[src/rtl/hazard_pkg.sv]
// Shared definitions for the pipeline hazard controller: FSM state encoding
// and the default data-memory wait timeout.
package hazard_pkg;

    typedef enum logic [1:0] {
        HZ_RUN      = 2'd0,
        HZ_MEM_WAIT = 2'd1,
        HZ_ERROR    = 2'd2
    } hz_state_t;

    localparam int unsigned MEM_TIMEOUT_DEFAULT = 200;

endpackage

[src/rtl/hazard_perf_cnt.sv]
// Saturating event counter used for the hazard controller's performance
// statistics. Synchronous active-low reset; holds at all-ones once full.
module hazard_perf_cnt #(
    parameter int PERF_W = 32
) (
    input  logic              clk,
    input  logic              rst_n,
    input  logic              inc,
    output logic [PERF_W-1:0] count
);

    localparam logic [PERF_W-1:0] CNT_ONE = 1;

    logic [PERF_W-1:0] count_reg;

    always_ff @(posedge clk) begin
        if (!rst_n) begin
            count_reg <= '0;
        end else if (inc && (count_reg != '1)) begin
            count_reg <= count_reg + CNT_ONE;
        end
    end

    assign count = count_reg;

endmodule

[src/rtl/hazard_ctrl.sv]
// Pipeline hazard controller: load-use bubbles, data-memory wait stalls with
// timeout, and taken-branch flushes. Optional counters: HAZARD_CTRL_PERF_EN.
module hazard_ctrl
    import hazard_pkg::*;
#(
    parameter int          REG_AW      = 5,
    parameter int          TIMEOUT_W   = 8,
    parameter int unsigned MEM_TIMEOUT = MEM_TIMEOUT_DEFAULT,
    parameter int          PERF_W      = 32
) (
    input  logic              clk,
    input  logic              rst_n,
    input  logic [REG_AW-1:0] id_rs1,
    input  logic [REG_AW-1:0] id_rs2,
    input  logic              id_use_rs1,
    input  logic              id_use_rs2,
    input  logic [REG_AW-1:0] ex_rd,
    input  logic              ex_memread,
    input  logic              ex_br_taken,
    input  logic              mem_req,
    input  logic              mem_ready,
    output logic              stall_pc,
    output logic              stall_ifid,
    output logic              stall_idex,
    output logic              stall_exmem,
    output logic              flush_ifid,
    output logic              flush_idex,
    output logic              mem_err,
    output logic [PERF_W-1:0] perf_lu,
    output logic [PERF_W-1:0] perf_mw,
    output logic [PERF_W-1:0] perf_fl
);

    localparam logic [TIMEOUT_W-1:0] TCNT_ONE   = 1;
    localparam logic [TIMEOUT_W-1:0] TCNT_LIMIT = TIMEOUT_W'(MEM_TIMEOUT);

    hz_state_t            state_reg, state_next;
    logic [TIMEOUT_W-1:0] tcnt_reg, tcnt_next;
    logic                 pend_fl_reg, pend_fl_next;
    logic                 mem_err_reg, mem_err_next;

    logic mw;
    logic lu;

    assign mw = mem_req && !mem_ready;
    assign lu = ex_memread && (ex_rd != '0) &&
                ((id_use_rs1 && (id_rs1 == ex_rd)) || (id_use_rs2 && (id_rs2 == ex_rd)));

    always_ff @(posedge clk) begin
        if (!rst_n) begin
            state_reg   <= HZ_RUN;
            tcnt_reg    <= '0;
            pend_fl_reg <= 1'b0;
            mem_err_reg <= 1'b0;
        end else begin
            state_reg   <= state_next;
            tcnt_reg    <= tcnt_next;
            pend_fl_reg <= pend_fl_next;
            mem_err_reg <= mem_err_next;
        end
    end

    always_comb begin
        state_next   = state_reg;
        tcnt_next    = tcnt_reg;
        pend_fl_next = pend_fl_reg;
        mem_err_next = mem_err_reg;
        case (state_reg)
            HZ_RUN: begin
                if (mw) begin
                    state_next = HZ_MEM_WAIT;
                    tcnt_next  = TCNT_ONE;
                    // A redirect seen while memory stalls is replayed on the ready cycle.
                    if (ex_br_taken) begin
                        pend_fl_next = 1'b1;
                    end
                end
            end
            HZ_MEM_WAIT: begin
                if (!mem_ready) begin
                    if (tcnt_reg == TCNT_LIMIT) begin
                        state_next   = HZ_ERROR;
                        mem_err_next = 1'b1;
                    end else begin
                        tcnt_next = tcnt_reg + TCNT_ONE;
                    end
                end else begin
                    state_next   = HZ_RUN;
                    tcnt_next    = '0;
                    pend_fl_next = 1'b0;
                end
            end
            HZ_ERROR: begin
                state_next = HZ_ERROR;
            end
            default: begin
                state_next = HZ_RUN;
            end
        endcase
    end

    always_comb begin
        stall_pc    = 1'b0;
        stall_ifid  = 1'b0;
        stall_idex  = 1'b0;
        stall_exmem = 1'b0;
        flush_ifid  = 1'b0;
        flush_idex  = 1'b0;
        if (!rst_n) begin
            flush_ifid = 1'b1;
            flush_idex = 1'b1;
        end else begin
            case (state_reg)
                HZ_RUN: begin
                    if (mw) begin
                        stall_pc    = 1'b1;
                        stall_ifid  = 1'b1;
                        stall_idex  = 1'b1;
                        stall_exmem = 1'b1;
                    end else if (ex_br_taken) begin
                        flush_ifid = 1'b1;
                        flush_idex = 1'b1;
                    end else if (lu) begin
                        stall_pc   = 1'b1;
                        stall_ifid = 1'b1;
                        flush_idex = 1'b1;
                    end
                end
                HZ_MEM_WAIT: begin
                    if (!mem_ready) begin
                        stall_pc    = 1'b1;
                        stall_ifid  = 1'b1;
                        stall_idex  = 1'b1;
                        stall_exmem = 1'b1;
                    end else if (pend_fl_reg) begin
                        flush_ifid = 1'b1;
                        flush_idex = 1'b1;
                    end
                end
                HZ_ERROR: begin
                    stall_pc    = 1'b1;
                    stall_ifid  = 1'b1;
                    stall_idex  = 1'b1;
                    stall_exmem = 1'b1;
                end
                default: begin
                    stall_pc = 1'b0;
                end
            endcase
        end
    end

    assign mem_err = mem_err_reg;

`ifdef HAZARD_CTRL_PERF_EN
    logic [2:0]        perf_inc;
    logic [PERF_W-1:0] perf_cnt [3];

    // perf_mw counts the cycles the memory wait actually holds the pipe.
    assign perf_inc[0] = rst_n && (state_reg == HZ_RUN) && lu;
    assign perf_inc[1] = rst_n && (((state_reg == HZ_RUN) && mw) ||
                                   ((state_reg == HZ_MEM_WAIT) && !mem_ready));
    assign perf_inc[2] = rst_n && flush_ifid;

    generate
        for (genvar gi = 0; gi < 3; gi++) begin : g_perf
            hazard_perf_cnt #(
                .PERF_W (PERF_W)
            ) u_cnt (
                .clk   (clk),
                .rst_n (rst_n),
                .inc   (perf_inc[gi]),
                .count (perf_cnt[gi])
            );
        end
    endgenerate

    assign perf_lu = perf_cnt[0];
    assign perf_mw = perf_cnt[1];
    assign perf_fl = perf_cnt[2];
`else
    assign perf_lu = '0;
    assign perf_mw = '0;
    assign perf_fl = '0;
`endif

endmodule

[config.mk]
export PLATFORM = ihp-sg13g2
export DESIGN_NAME = hazard_ctrl
export DESIGN_NICKNAME = d
export VERILOG_FILES = /design/src/rtl/hazard_pkg.sv /design/src/rtl/hazard_perf_cnt.sv /design/src/rtl/hazard_ctrl.sv
export SDC_FILE = /design/constraint.sdc
export NUM_CORES = 1
export LEC_CHECK = 0
export BUFFER_PORTS_ARGS = -buffer_cell sg13g2_buf_2
export CORE_MARGIN = 20
export CORE_UTILIZATION = 44
export DETAILED_ROUTE_END_ITERATION = 6
export PLACE_DENSITY = 0.87
export RECOVER_POWER = 50
export SETUP_SLACK_MARGIN = 0.2
export SYNTH_ARGS = -nofsm -noshare
export SYNTH_HDL_FRONTEND = slang
export SYNTH_HIERARCHICAL = 1
export SYNTH_SLANG_ARGS = --single-unit
[constraint.sdc]
create_clock -name clk -period 3.8 [get_ports clk]
set_clock_uncertainty 0.1 [all_clocks]
set_input_delay 0.95 -clock clk [delete_from_list [all_inputs] [get_ports clk]]
set_output_delay 0.95 -clock clk [all_outputs]
set_load 0.01 [all_outputs]
* Word level (Yosys, flattened, before mapping)
Cells that the tools add are included.
** Storage, ports and cells
- Bits in registers :: 12
- Input port bits :: 23
- Output and inout bits :: 103
** Operators by class
- Add/sub/neg operators :: 1
- Bitwise operators :: 1
- Equal/unequal tests :: 10
- Mux-type cells :: 31
- Reduce and logical (&&, ||, !) cells :: 14
** Operators with widths (number)
- $mux 8 :: 3
- $mux 1 :: 18
- $pmux 8 s2 :: 1
- $eq 5x5->1 :: 2
- $add 8x1->8 const B :: 1
- $eq 8x8->1 const B :: 1
- $mux 2 :: 3
- $ne 2x2->1 const B :: 3
- $ne 3x3->1 const B :: 2
- $pmux 1 s2 :: 3
- $pmux 1 s3 :: 2
- $pmux 2 s3 :: 1
- $reduce_and 3->1 :: 2
- $logic_and 1x1->1 :: 5
- $reduce_bool 5->1 :: 1
- $reduce_and 4->1 :: 1
- $eq 2x1->1 const B :: 1
- $eq 2x2->1 const B :: 1
- $logic_not 2->1 :: 1
- $reduce_and 2->1 :: 1
- $reduce_bool 2->1 :: 1
- $logic_not 1->1 :: 1
- $logic_or 1x1->1 :: 1
- $not 1->1 :: 1

* Longest topological paths before layout
Gate-level depths: netlist (run 1).
- Word-level depth :: 9
- Mapped depth :: 6
- Mapped depth without buffers :: 5

* Worst setup path before layout (run 1)
OpenSTA, ideal clock, no wires.
- Path kind :: input port to output port
- Start :: input port ex_rd[4]
- End :: output port stall_pc
- Data arrival time :: 1.616 ns
- Path buffers :: 1
- Cell stages on the path :: 6
- Required time :: 2.750 ns
- Setup slack :: 1.134 ns
- Path through :: xor2_1 > nor4_1 > nand3_1 > a21oi_1 > a21o_1 > buf_1
** On the way
- Word-level cells in the longest chain between the ends :: 9
- Elaborated cells on any way between the ends :: 13
** RTL lines
- start, declared :: line hazard_ctrl.sv:17 : input logic [REG_AW-1:0] ex_rd,
- $eq 5x5->1 :: line hazard_ctrl.sv:47 : ((id_use_rs1 && (id_rs1 == ex_rd)) || (id_use_rs2 && (id_rs2 == ex_rd)));
- $logic_and 1x1->1 :: line hazard_ctrl.sv:47
- $logic_or 1x1->1 :: line hazard_ctrl.sv:47
- $logic_and 1x1->1 * :: line hazard_ctrl.sv:46 : assign lu = ex_memread && (ex_rd != '0) &&
- $mux 1 * (3 in series)
- $pmux 1 s3 *
- $mux 1 *
- end, declared :: line hazard_ctrl.sv:22 : output logic stall_pc,
Every way passes the cells marked *; elsewhere a longest branch is shown, timed or not.

* Final worst setup path (run 1)
- Start :: input port ex_rd[0]
- End :: output port stall_ifid
** On the way
- Word-level cells in the longest chain between the ends :: 9
- Elaborated cells on any way between the ends :: 13
** RTL lines
- $eq 5x5->1 :: line hazard_ctrl.sv:47
- $logic_and 1x1->1 :: line hazard_ctrl.sv:47
- $logic_or 1x1->1 :: line hazard_ctrl.sv:47
- $logic_and 1x1->1 * :: line hazard_ctrl.sv:46
- $mux 1 * :: line hazard_ctrl.sv:123 : end else if (lu) begin
- $mux 1 * :: line hazard_ctrl.sv:120 : end else if (ex_br_taken) begin
- $mux 1 * :: line hazard_ctrl.sv:115 : if (mw) begin
- $pmux 1 s3 * :: line hazard_ctrl.sv:113 : case (state_reg)
- $mux 1 * :: line hazard_ctrl.sv:109 : if (!rst_n) begin
- end, declared :: line hazard_ctrl.sv:23 : output logic stall_ifid,
Marked as above.

==> metrics, run 1 <==
status complete, no violations; Post-Syn Area around 2300 um2; endpoint type of the worst setup path output port; IO buf count 29; Die H 112 um; WL Metal3 2640 um; proportion of layout cells with a drive suffix above 1 13.0%; Reg2Reg Setup Slack 2.47 ns; CTS tree built; element type at the critical path start input pin; Slew Limit Fails 0; TAP cells 0; wire length on Metal2 2990 um; total power approximately 0.29 mW; Compound-Gate Fraction of Synth Area about 11%; boundary pin count 126; Clock transition at path regs 0.04 ns; Slew HR 87.5%; pre-CTS WS 0.988 ns; Worst Setup SP ex_rd[0]; Antenna Cells 0; Skew-Pair Late Insertion Delay 0.17 ns; post-DR wirelength/cell 23.4 um; Starting DRT DRC Count 38; placed wire-length estimate 5180 um; multiplexer share of the synthesized area 0%; Post-DP Area ~2600 um2; CTS Buf Count 3; largest net degree at the start of global routing 9; post-route cell area approximately 2600 um2; global-route wire length before repair 8350 um; worst path cell trace buf_2 > xor2_1 > nor4_1 > nand3_1 > a21oi_1 > a21o_1 > buf_2; Max-cap violations 0; most common cell after layout, fill and taps aside tielo; Syn Inst Count 208; type of the most critical hold path reg2reg; fin crit period 2.83 ns; CP Max Fanout 3; Avg Cell Area, Syn around 11 um2; GRT Overall Usage 6.35%; CTS Sinks 12; hold path cells 2; Power per Cell Area 110 nW/um2; Max Freq 353 MHz; critical path arrival 1.78 ns; Top delay family on crit path simple AND/OR/NAND/NOR gates; wire length on Metal4 roughly 150 um; setup TNS 0 ns; FF+latch count, synth 12; Area Overhead vs Synth 14.6%; Initial Util 46.8%; Crit Path Class in2out; critical path's slowest cell nor4_1; main combinational cell family by area after synthesis buffers and inverters; DRC 0; Gates resized, CTS repair 0; post-CTS setup buffer count 0; simple logic cell fraction of the synthesized area 21.0%; Routed Antenna Nets 0; hold slack 0.203 ns; Worst Path Buf+Inv 2; # rows 18; period utilisation layout between 70% and 80%; Final Wtd Congestion 0.607; die width between 100 and 150 um; CTS root buf buf_4; Worst Path Required approximately 2.8 ns; via count 1052; nets between 200 and 300; FF-to-FF End tcnt_reg[5]; Netlist cell types 30; Hold Vio Cnt, Final 0; Core ar. about 5000 um2; vias in the first global route 1116; total wire length 5780 um; worst slew pin tran between 0.3 and 0.4 ns; part of the Yosys area used for sequential elements 25.8%; Bufs on Longest Clock Path 2; Primary FF master, synth dfrbpq_1; most frequent cells in the layout 96 x tielo, 27 x buf_2, 14 x a21oi_1; XOR/XNOR Fraction of Synth Area 7.01%; Setup Viol. Count Final 0; final worst slack 0.966 ns; RSZ-0062 raised after global routing false; Worst path most repeated cell buf_2; DR vias/cell 4.26; die area 12500 um2; number of max-fanout violations in the final report 0; max FFs per register 8; FF-to-FF Start state_reg[0]; Largest stage delay, worst path between 0.15 and 0.2 ns; Hold EP mem_err; R2R cell count 6; initial antenna violation count 0; H-tree levels 1; router iterations before antenna repair 4; Peak VDD IR 1.24 mV; LEAKAGE 150 nW; Hold Buf Count CTS 0; Hold Crit Start mem_err; Syn. warnings 3; GR Overflow Total 0
## routing by layer
layer	up-vias	global-route usage [%]	part of all wire (%)
Metal4	2	0.429	2.6
Metal5	-	0	0.087
Metal3	29	9.88	46
Metal1	559	-	-
Metal2	462	16.0	52
## area by class of cell
| class | count | area (um2) |
|---|---|---|
| Clock buffer | 3 | 43.5 |
| Timing Repair Buffer | 31 | 274 |
| Inverter | 5 | 27.2 |
| Multi-Input combinational cell | 88 | 893 |
| Sequential cell | 12 | 588 |
| Tie cell | 108 | 784 |
| Fill cell | 280 | 2260 |
## cells by family after synthesis
family	after synthesis
buffers and inverters	106
and+or+nand+nor	50
AOI/OAI and AO/OA	27
DFF	12
xor gates and xnor gates	11
other	2
## worst min-delay path: stages (launching register included)
cell	delay (ns)
dfrbpq_1	0.18
a21oi_1	0.05
nor2_1	0.04
## how the worst max path moves through the flow
stage / end / slack, ns / cells past startpoint
CTS: stall_ifid / 0.98 / 7
finish: stall_ifid / 0.97 / 7
floorplan: stall_pc / 1.13 / 6
detailed placement: stall_ifid / 0.99 / 7
global placement: stall_ifid / 1.04 / 7
global route: stall_ifid / 0.87 / 7
## per-stage QoR
stage | std cells | util [%]
global placement | 244 | 52.9
CTS | 247 | 53.8
detailed placement | 244 | 52.9
finish | 247 | 53.6
global route | 247 | 53.6
floorplan | 314 | -
## cell usage after synthesis (all sizes together), types with 2 or more instances
library cell  count  share of area (%)
nor4              4                2.4
and2              2               0.80
a21oi            14                5.6
xor2              8                5.1
or2               2               0.80
o21ai             9                3.6
nor2             10                3.3
nand4             3                1.4
a21o              3                1.7
nor2b             3                1.2
nand2b            5                2.0
xnor2             3                1.9
dfrbpq           12                 26
buf             101                 33
nor3              4                1.9
nand2             5                1.6
inv               5                1.2
nand3             8                3.2
## report_power, final
part           switching, mW  internal [mW]  total (mW)
registers            0.00174          0.173       0.175
clock network         0.0250         0.0290      0.0541
logic                 0.0426         0.0159      0.0585
total                 0.0693          0.218       0.288
Power figures use the tool's default switching activity.
==> run 2, diff against run 1 <==
- CORE_UTILIZATION: 44 -> 37
- PLACE_DENSITY: 0.87 -> 0.77
- clock period: 3.8 -> 2.45 ns (I/O delays scaled with it)
==> metrics, run 2 (synthesis gave the netlist of run 1 again) <==
Starting DRT DRC Count 42 (+11%); Initial Util 38.5% (-8.3 points); via count 1019 (-3.1%); worst slew pin tran 0.313 ns (+0.000496 ns); element type at the critical path start input pin; LEAKAGE 208 nW (+39%); Routed Antenna Nets 0 (unchanged); critical path arrival 1.41 ns (-0.37 ns); die width 118 um (+5.8%); DP Cell Count 244 (unchanged); DRC 0 (unchanged); CTS root buf buf_4; post-CTS setup buffer count 0 (unchanged); Peak VDD IR 0.858 mV (-31%); CTS tree built; global-route wire length before repair 7930 um (-5.1%); vias in the first global route 1098 (-1.6%); Fillers 390 (+39%); initial antenna violation count 0 (unchanged); GR Overflow Total 0 (unchanged); nets 272 (unchanged); most common cell after layout, fill and taps aside tielo; period utilisation layout around 87%; max FFs per register 8 (unchanged); Power per Cell Area 169 nW/um2 (+54%); Pint 0.339 mW (+55%); die area 14000 um2 (+12%); P_sw 0.105 mW (+52%); CP Max Fanout 3 (unchanged); largest net degree at the start of global routing 9 (unchanged); IO buf count 29 (unchanged); GRT Overall Usage 5.27% (-1.1 points); placed wire-length estimate 5000 um (-3.5%); boundary pin count 126 (unchanged); TAP cells 0 (unchanged); type of the most critical hold path reg2reg; total power 0.444 mW (+54%); proportion of layout cells with a drive suffix above 1 13.4% (+0.40 points); Hold Vio Cnt, Final 0 (unchanged); CTS Buf Count 3 (unchanged); Bufs on Longest Clock Path 2 (unchanged); Die H 118 um (+5.8%); number of max-fanout violations in the final report 0 (unchanged); Antenna Cells 0 (unchanged); Post-DP Area 2570 um2 (unchanged); post-DR wirelength/cell 22.4 um (-4.3%); H-tree levels 1 (unchanged); fin crit period roughly 2.1 ns; Max Freq 472 MHz; Crit Path Class in2out; post-route cell area 2620 um2 (+0.42%); Slew Limit Fails 0 (unchanged); most frequent cells in the layout 96 x tielo, 27 x buf_2, 14 x a21oi_1; Post-Route Utilization 44.3% (-9.3 points); Area Overhead vs Synth 15.1%; total wire length 5530 um (-4.3%); fin cells 247 (unchanged); DR vias/cell 4.13 (-3.1%); Skew-Pair Late Insertion Delay 0.17 ns (about the same); # rows 20 (+2); Logic pwr share 20.3% (about the same); CTS Sinks 12 (unchanged); hold slack 0.183 ns (-0.0201 ns); Setup Viol. Count Final 0 (unchanged); router iterations before antenna repair 4 (unchanged); setup TNS 0 ns (unchanged); RSZ-0062 raised after global routing false; Max-cap violations 0 (unchanged); Clock transition at path regs 0.04 ns (about the same); clock power share 18.5% (-0.3 points); Flop pwr share 61.2% (+0.4 points); Net Sw Frac 23.7% (-0.43 points); pre-CTS WS 0.322 ns (-0.666 ns); final worst slack 0.329 ns (-0.637 ns); Slew HR 87.5% (about the same); Final Wtd Congestion 0.599 (-1.3%); Worst Path Required 1.74 ns (-1.01 ns); endpoint type of the worst setup path output port; Core ar. 5910 um2 (+22%); status complete, no violations
-- run 2: cell types whose count changed in the layout (fill, tap and decap cells not counted) --
cell    change
nor4_1      -1
nor4_2      +1
-- run 2: what timing repair did --
action                                  4_1_cts  5_1_grt
resized for setup                             0        1
hold buffers                                  0        0
hold endpoints to repair                      0        0
endpoints found under the setup margin        0        2
-- run 2: routing by layer --
metal   global-route usage [%]  routed length [um]  vias up
Metal1                       -                   -      560
Metal3                    8.27                2520       10
Metal5                       0                   0        -
Metal4                   0.171                  76        0
Metal2                    13.3                2930      449
-- run 2: worst paths after layout --
check | start | endpoint | slack [ns] | cells after the start
hold reg to reg | mem_err | mem_err | 0.18 | 2
setup / recovery | ex_rd[0] | stall_ifid | 0.33 | 7
setup reg to reg | state_reg[0] | tcnt_reg[3] | 1.12 | 6
hold / removal | mem_err | mem_err | 0.18 | 2
-- run 2: final cells by class --
class                           instances  area (um2)  share of cell area [%]
Clock buffer                            3        43.5                    1.66
Tie cell                              108         784                    29.9
Inverter                                5        27.2                    1.04
Multi-Input combinational cell         88         904                    34.5
Timing Repair Buffer                   31         274                    10.5
Sequential cell                        12         588                    22.4
-- run 2: power by group through the flow --
stage	logic, mW	registers [mW]	clock network [mW]
after floorplan	0.0886	0.274	0
after global placement	0.0798	0.275	0
after detailed placement	0.0806	0.275	0
after CTS	0.0809	0.271	0.0863
after global routing	0.103	0.271	0.0933
final	0.0903	0.271	0.0821
-- run 2: worst max-delay path, stage by stage --
cell and delay [ns]:
buf_2 0.08, xor2_1 0.12, nor4_1 0.16, nand3_1 0.10, a21oi_1 0.11, a21o_1 0.14, buf_2 0.09
==> run 3, diff against run 2 <==
- CORE_UTILIZATION: 37 -> 42
- CTS_BUF_LIST: not set -> sg13g2_buf_4
- PLACE_DENSITY: 0.77 -> 0.83
- clock period: 2.45 -> 2.3 ns (I/O delays scaled with it)
==> metrics, run 3 (synthesis gave the netlist of run 1 again) <==
status complete, no violations; setup TNS 0 ns (unchanged); initial antenna violation count 0 (unchanged); Max-cap violations 0 (unchanged); # rows 18 (-10%); die area 12900 um2 (-8.0%); proportion of layout cells with a drive suffix above 1 13.8% (+0.40 points); TAP cells 0 (unchanged); CTS Buf Count 3 (unchanged); GRT Overall Usage 5.86% (+0.59 points); CTS tree built; most frequent cells in the layout 96 x tielo, 26 x buf_2, 13 x a21oi_1; Slew HR 88.1% (+0.60 points); most common cell after layout, fill and taps aside tielo; LEAKAGE 152 nW (-27%); max FFs per register 8 (unchanged); number of max-fanout violations in the final report 0 (unchanged); Starting DRT DRC Count 31 (-26%); Antenna Cells 0 (unchanged); critical path arrival 1.36 ns (-0.05 ns); endpoint type of the worst setup path output port; total wire length 5610 um (+1.3%); Final Wtd Congestion 0.591 (-1.4%); nets 272 (unchanged); DRC 0 (unchanged); Sequential Area 588 um2 (unchanged); worst slew pin tran 0.298 ns (-0.0151 ns); Routed Antenna Nets 0 (unchanged); H-tree levels 1 (unchanged); boundary pin count 126 (unchanged); post-DR wirelength/cell 22.7 um (+1.3%); post-CTS setup buffer count 0 (unchanged); via count 1011 (-0.79%); DR vias/cell 4.09 (-0.79%); element type at the critical path start input pin; type of the most critical hold path reg2reg; GR Overflow Total 0 (unchanged); Bufs on Longest Clock Path 2 (unchanged); Clock transition at path regs 0.04 ns (about the same); fin crit period 2.04 ns; Max Freq 491 MHz; Power per Cell Area 179 nW/um2 (+6.0%); Slew Limit Fails 0 (unchanged); router iterations before antenna repair 4 (unchanged); Setup Viol. Count Final 0 (unchanged); Die H 114 um (-4.1%); Peak VDD IR 1.52 mV (+78%); die width 114 um (-4.1%); largest net degree at the start of global routing 9 (unchanged); Area Overhead vs Synth 15.9%; Gates resized, CTS repair 0 (unchanged); Skew-Pair Late Insertion Delay 0.17 ns (about the same); Crit Path Class in2out; Fillers 305 (-22%); Initial Util 45.6% (+7.1 points); Hold Vio Cnt, Final 0 (unchanged); vias in the first global route 1068 (-2.7%); Multi-input gate area 909 um2 (+0.60%); Worst Path Required 1.62 ns (-0.12 ns); CTS root buf buf_4; placed wire-length estimate 5070 um (+1.5%); global-route wire length before repair 7880 um (-0.64%); period utilisation layout 88.6%; CTS Sinks 12 (unchanged); hold slack 0.194 ns (+0.0105 ns); post-route cell area 2640 um2 (+0.76%); RSZ-0062 raised after global routing false; IO buf count 29 (unchanged); Post-DP Area 2570 um2 (unchanged); CP Max Fanout 3 (unchanged); Core ar. 5000 um2 (-16%); Hold Buf Count CTS 0 (unchanged)
## run 3: changes by cell type in the layout (fill, tap and decap cells not counted)
cell	change
a21oi_1	-1
buf_2	-1
buf_8	+1
a21oi_2	+1
## run 3: final cells by class
class / count / share of cell area [%]
flip-flops and latches: 12 / 22.3
clock buffers: 3 / 1.65
multi-input cells: 88 / 34.4
tie cells: 108 / 29.7
inverters: 5 / 1.03
repair buffers: 31 / 10.9
## run 3: final timing paths
| path | from | end | slack [ns] | cells after the start |
|---|---|---|---|---|
| setup / recovery | ex_rd[0] | stall_pc | 0.26 | 7 |
| hold / removal | mem_err | mem_err | 0.19 | 2 |
| setup reg to reg | tcnt_reg[0] | tcnt_reg[1] | 1.06 | 5 |
| hold reg to reg | mem_err | mem_err | 0.19 | 2 |
## run 3: power breakdown
| group | switching [mW] | internal, mW |
|---|---|---|
| sequential | 0.00295 | 0.286 |
| combinational | 0.0695 | 0.0276 |
| clock | 0.0394 | 0.0479 |
| total | 0.112 | 0.362 |
## run 3: critical path, cell delays in order
cell	delay, ns
buf_2	0.07
xor2_1	0.10
nor4_1	0.16
nand3_1	0.12
a21oi_2	0.11
a21o_1	0.13
buf_2	0.09
## run 3: metrics by stage
stage	cells	worst slack (ns)	power, mW	utilization, %
floorplan	314	0.384	0.386	-
detailed placement	244	0.225	0.378	51.5
global placement	244	0.267	0.377	51.5
CTS	247	0.219	0.468	52.4
finish	247	0.262	0.474	52.8
global route	247	0.202	0.499	52.8
## run 3: routing by layer
metal | track usage (%) | vias to the layer above | wire length [um]
Metal1 | - | 563 | -
Metal2 | 15.2 | 440 | 3060
Metal3 | 9.04 | 8 | 2490
Metal4 | 0 | 0 | 51
Metal5 | 0 | - | 0
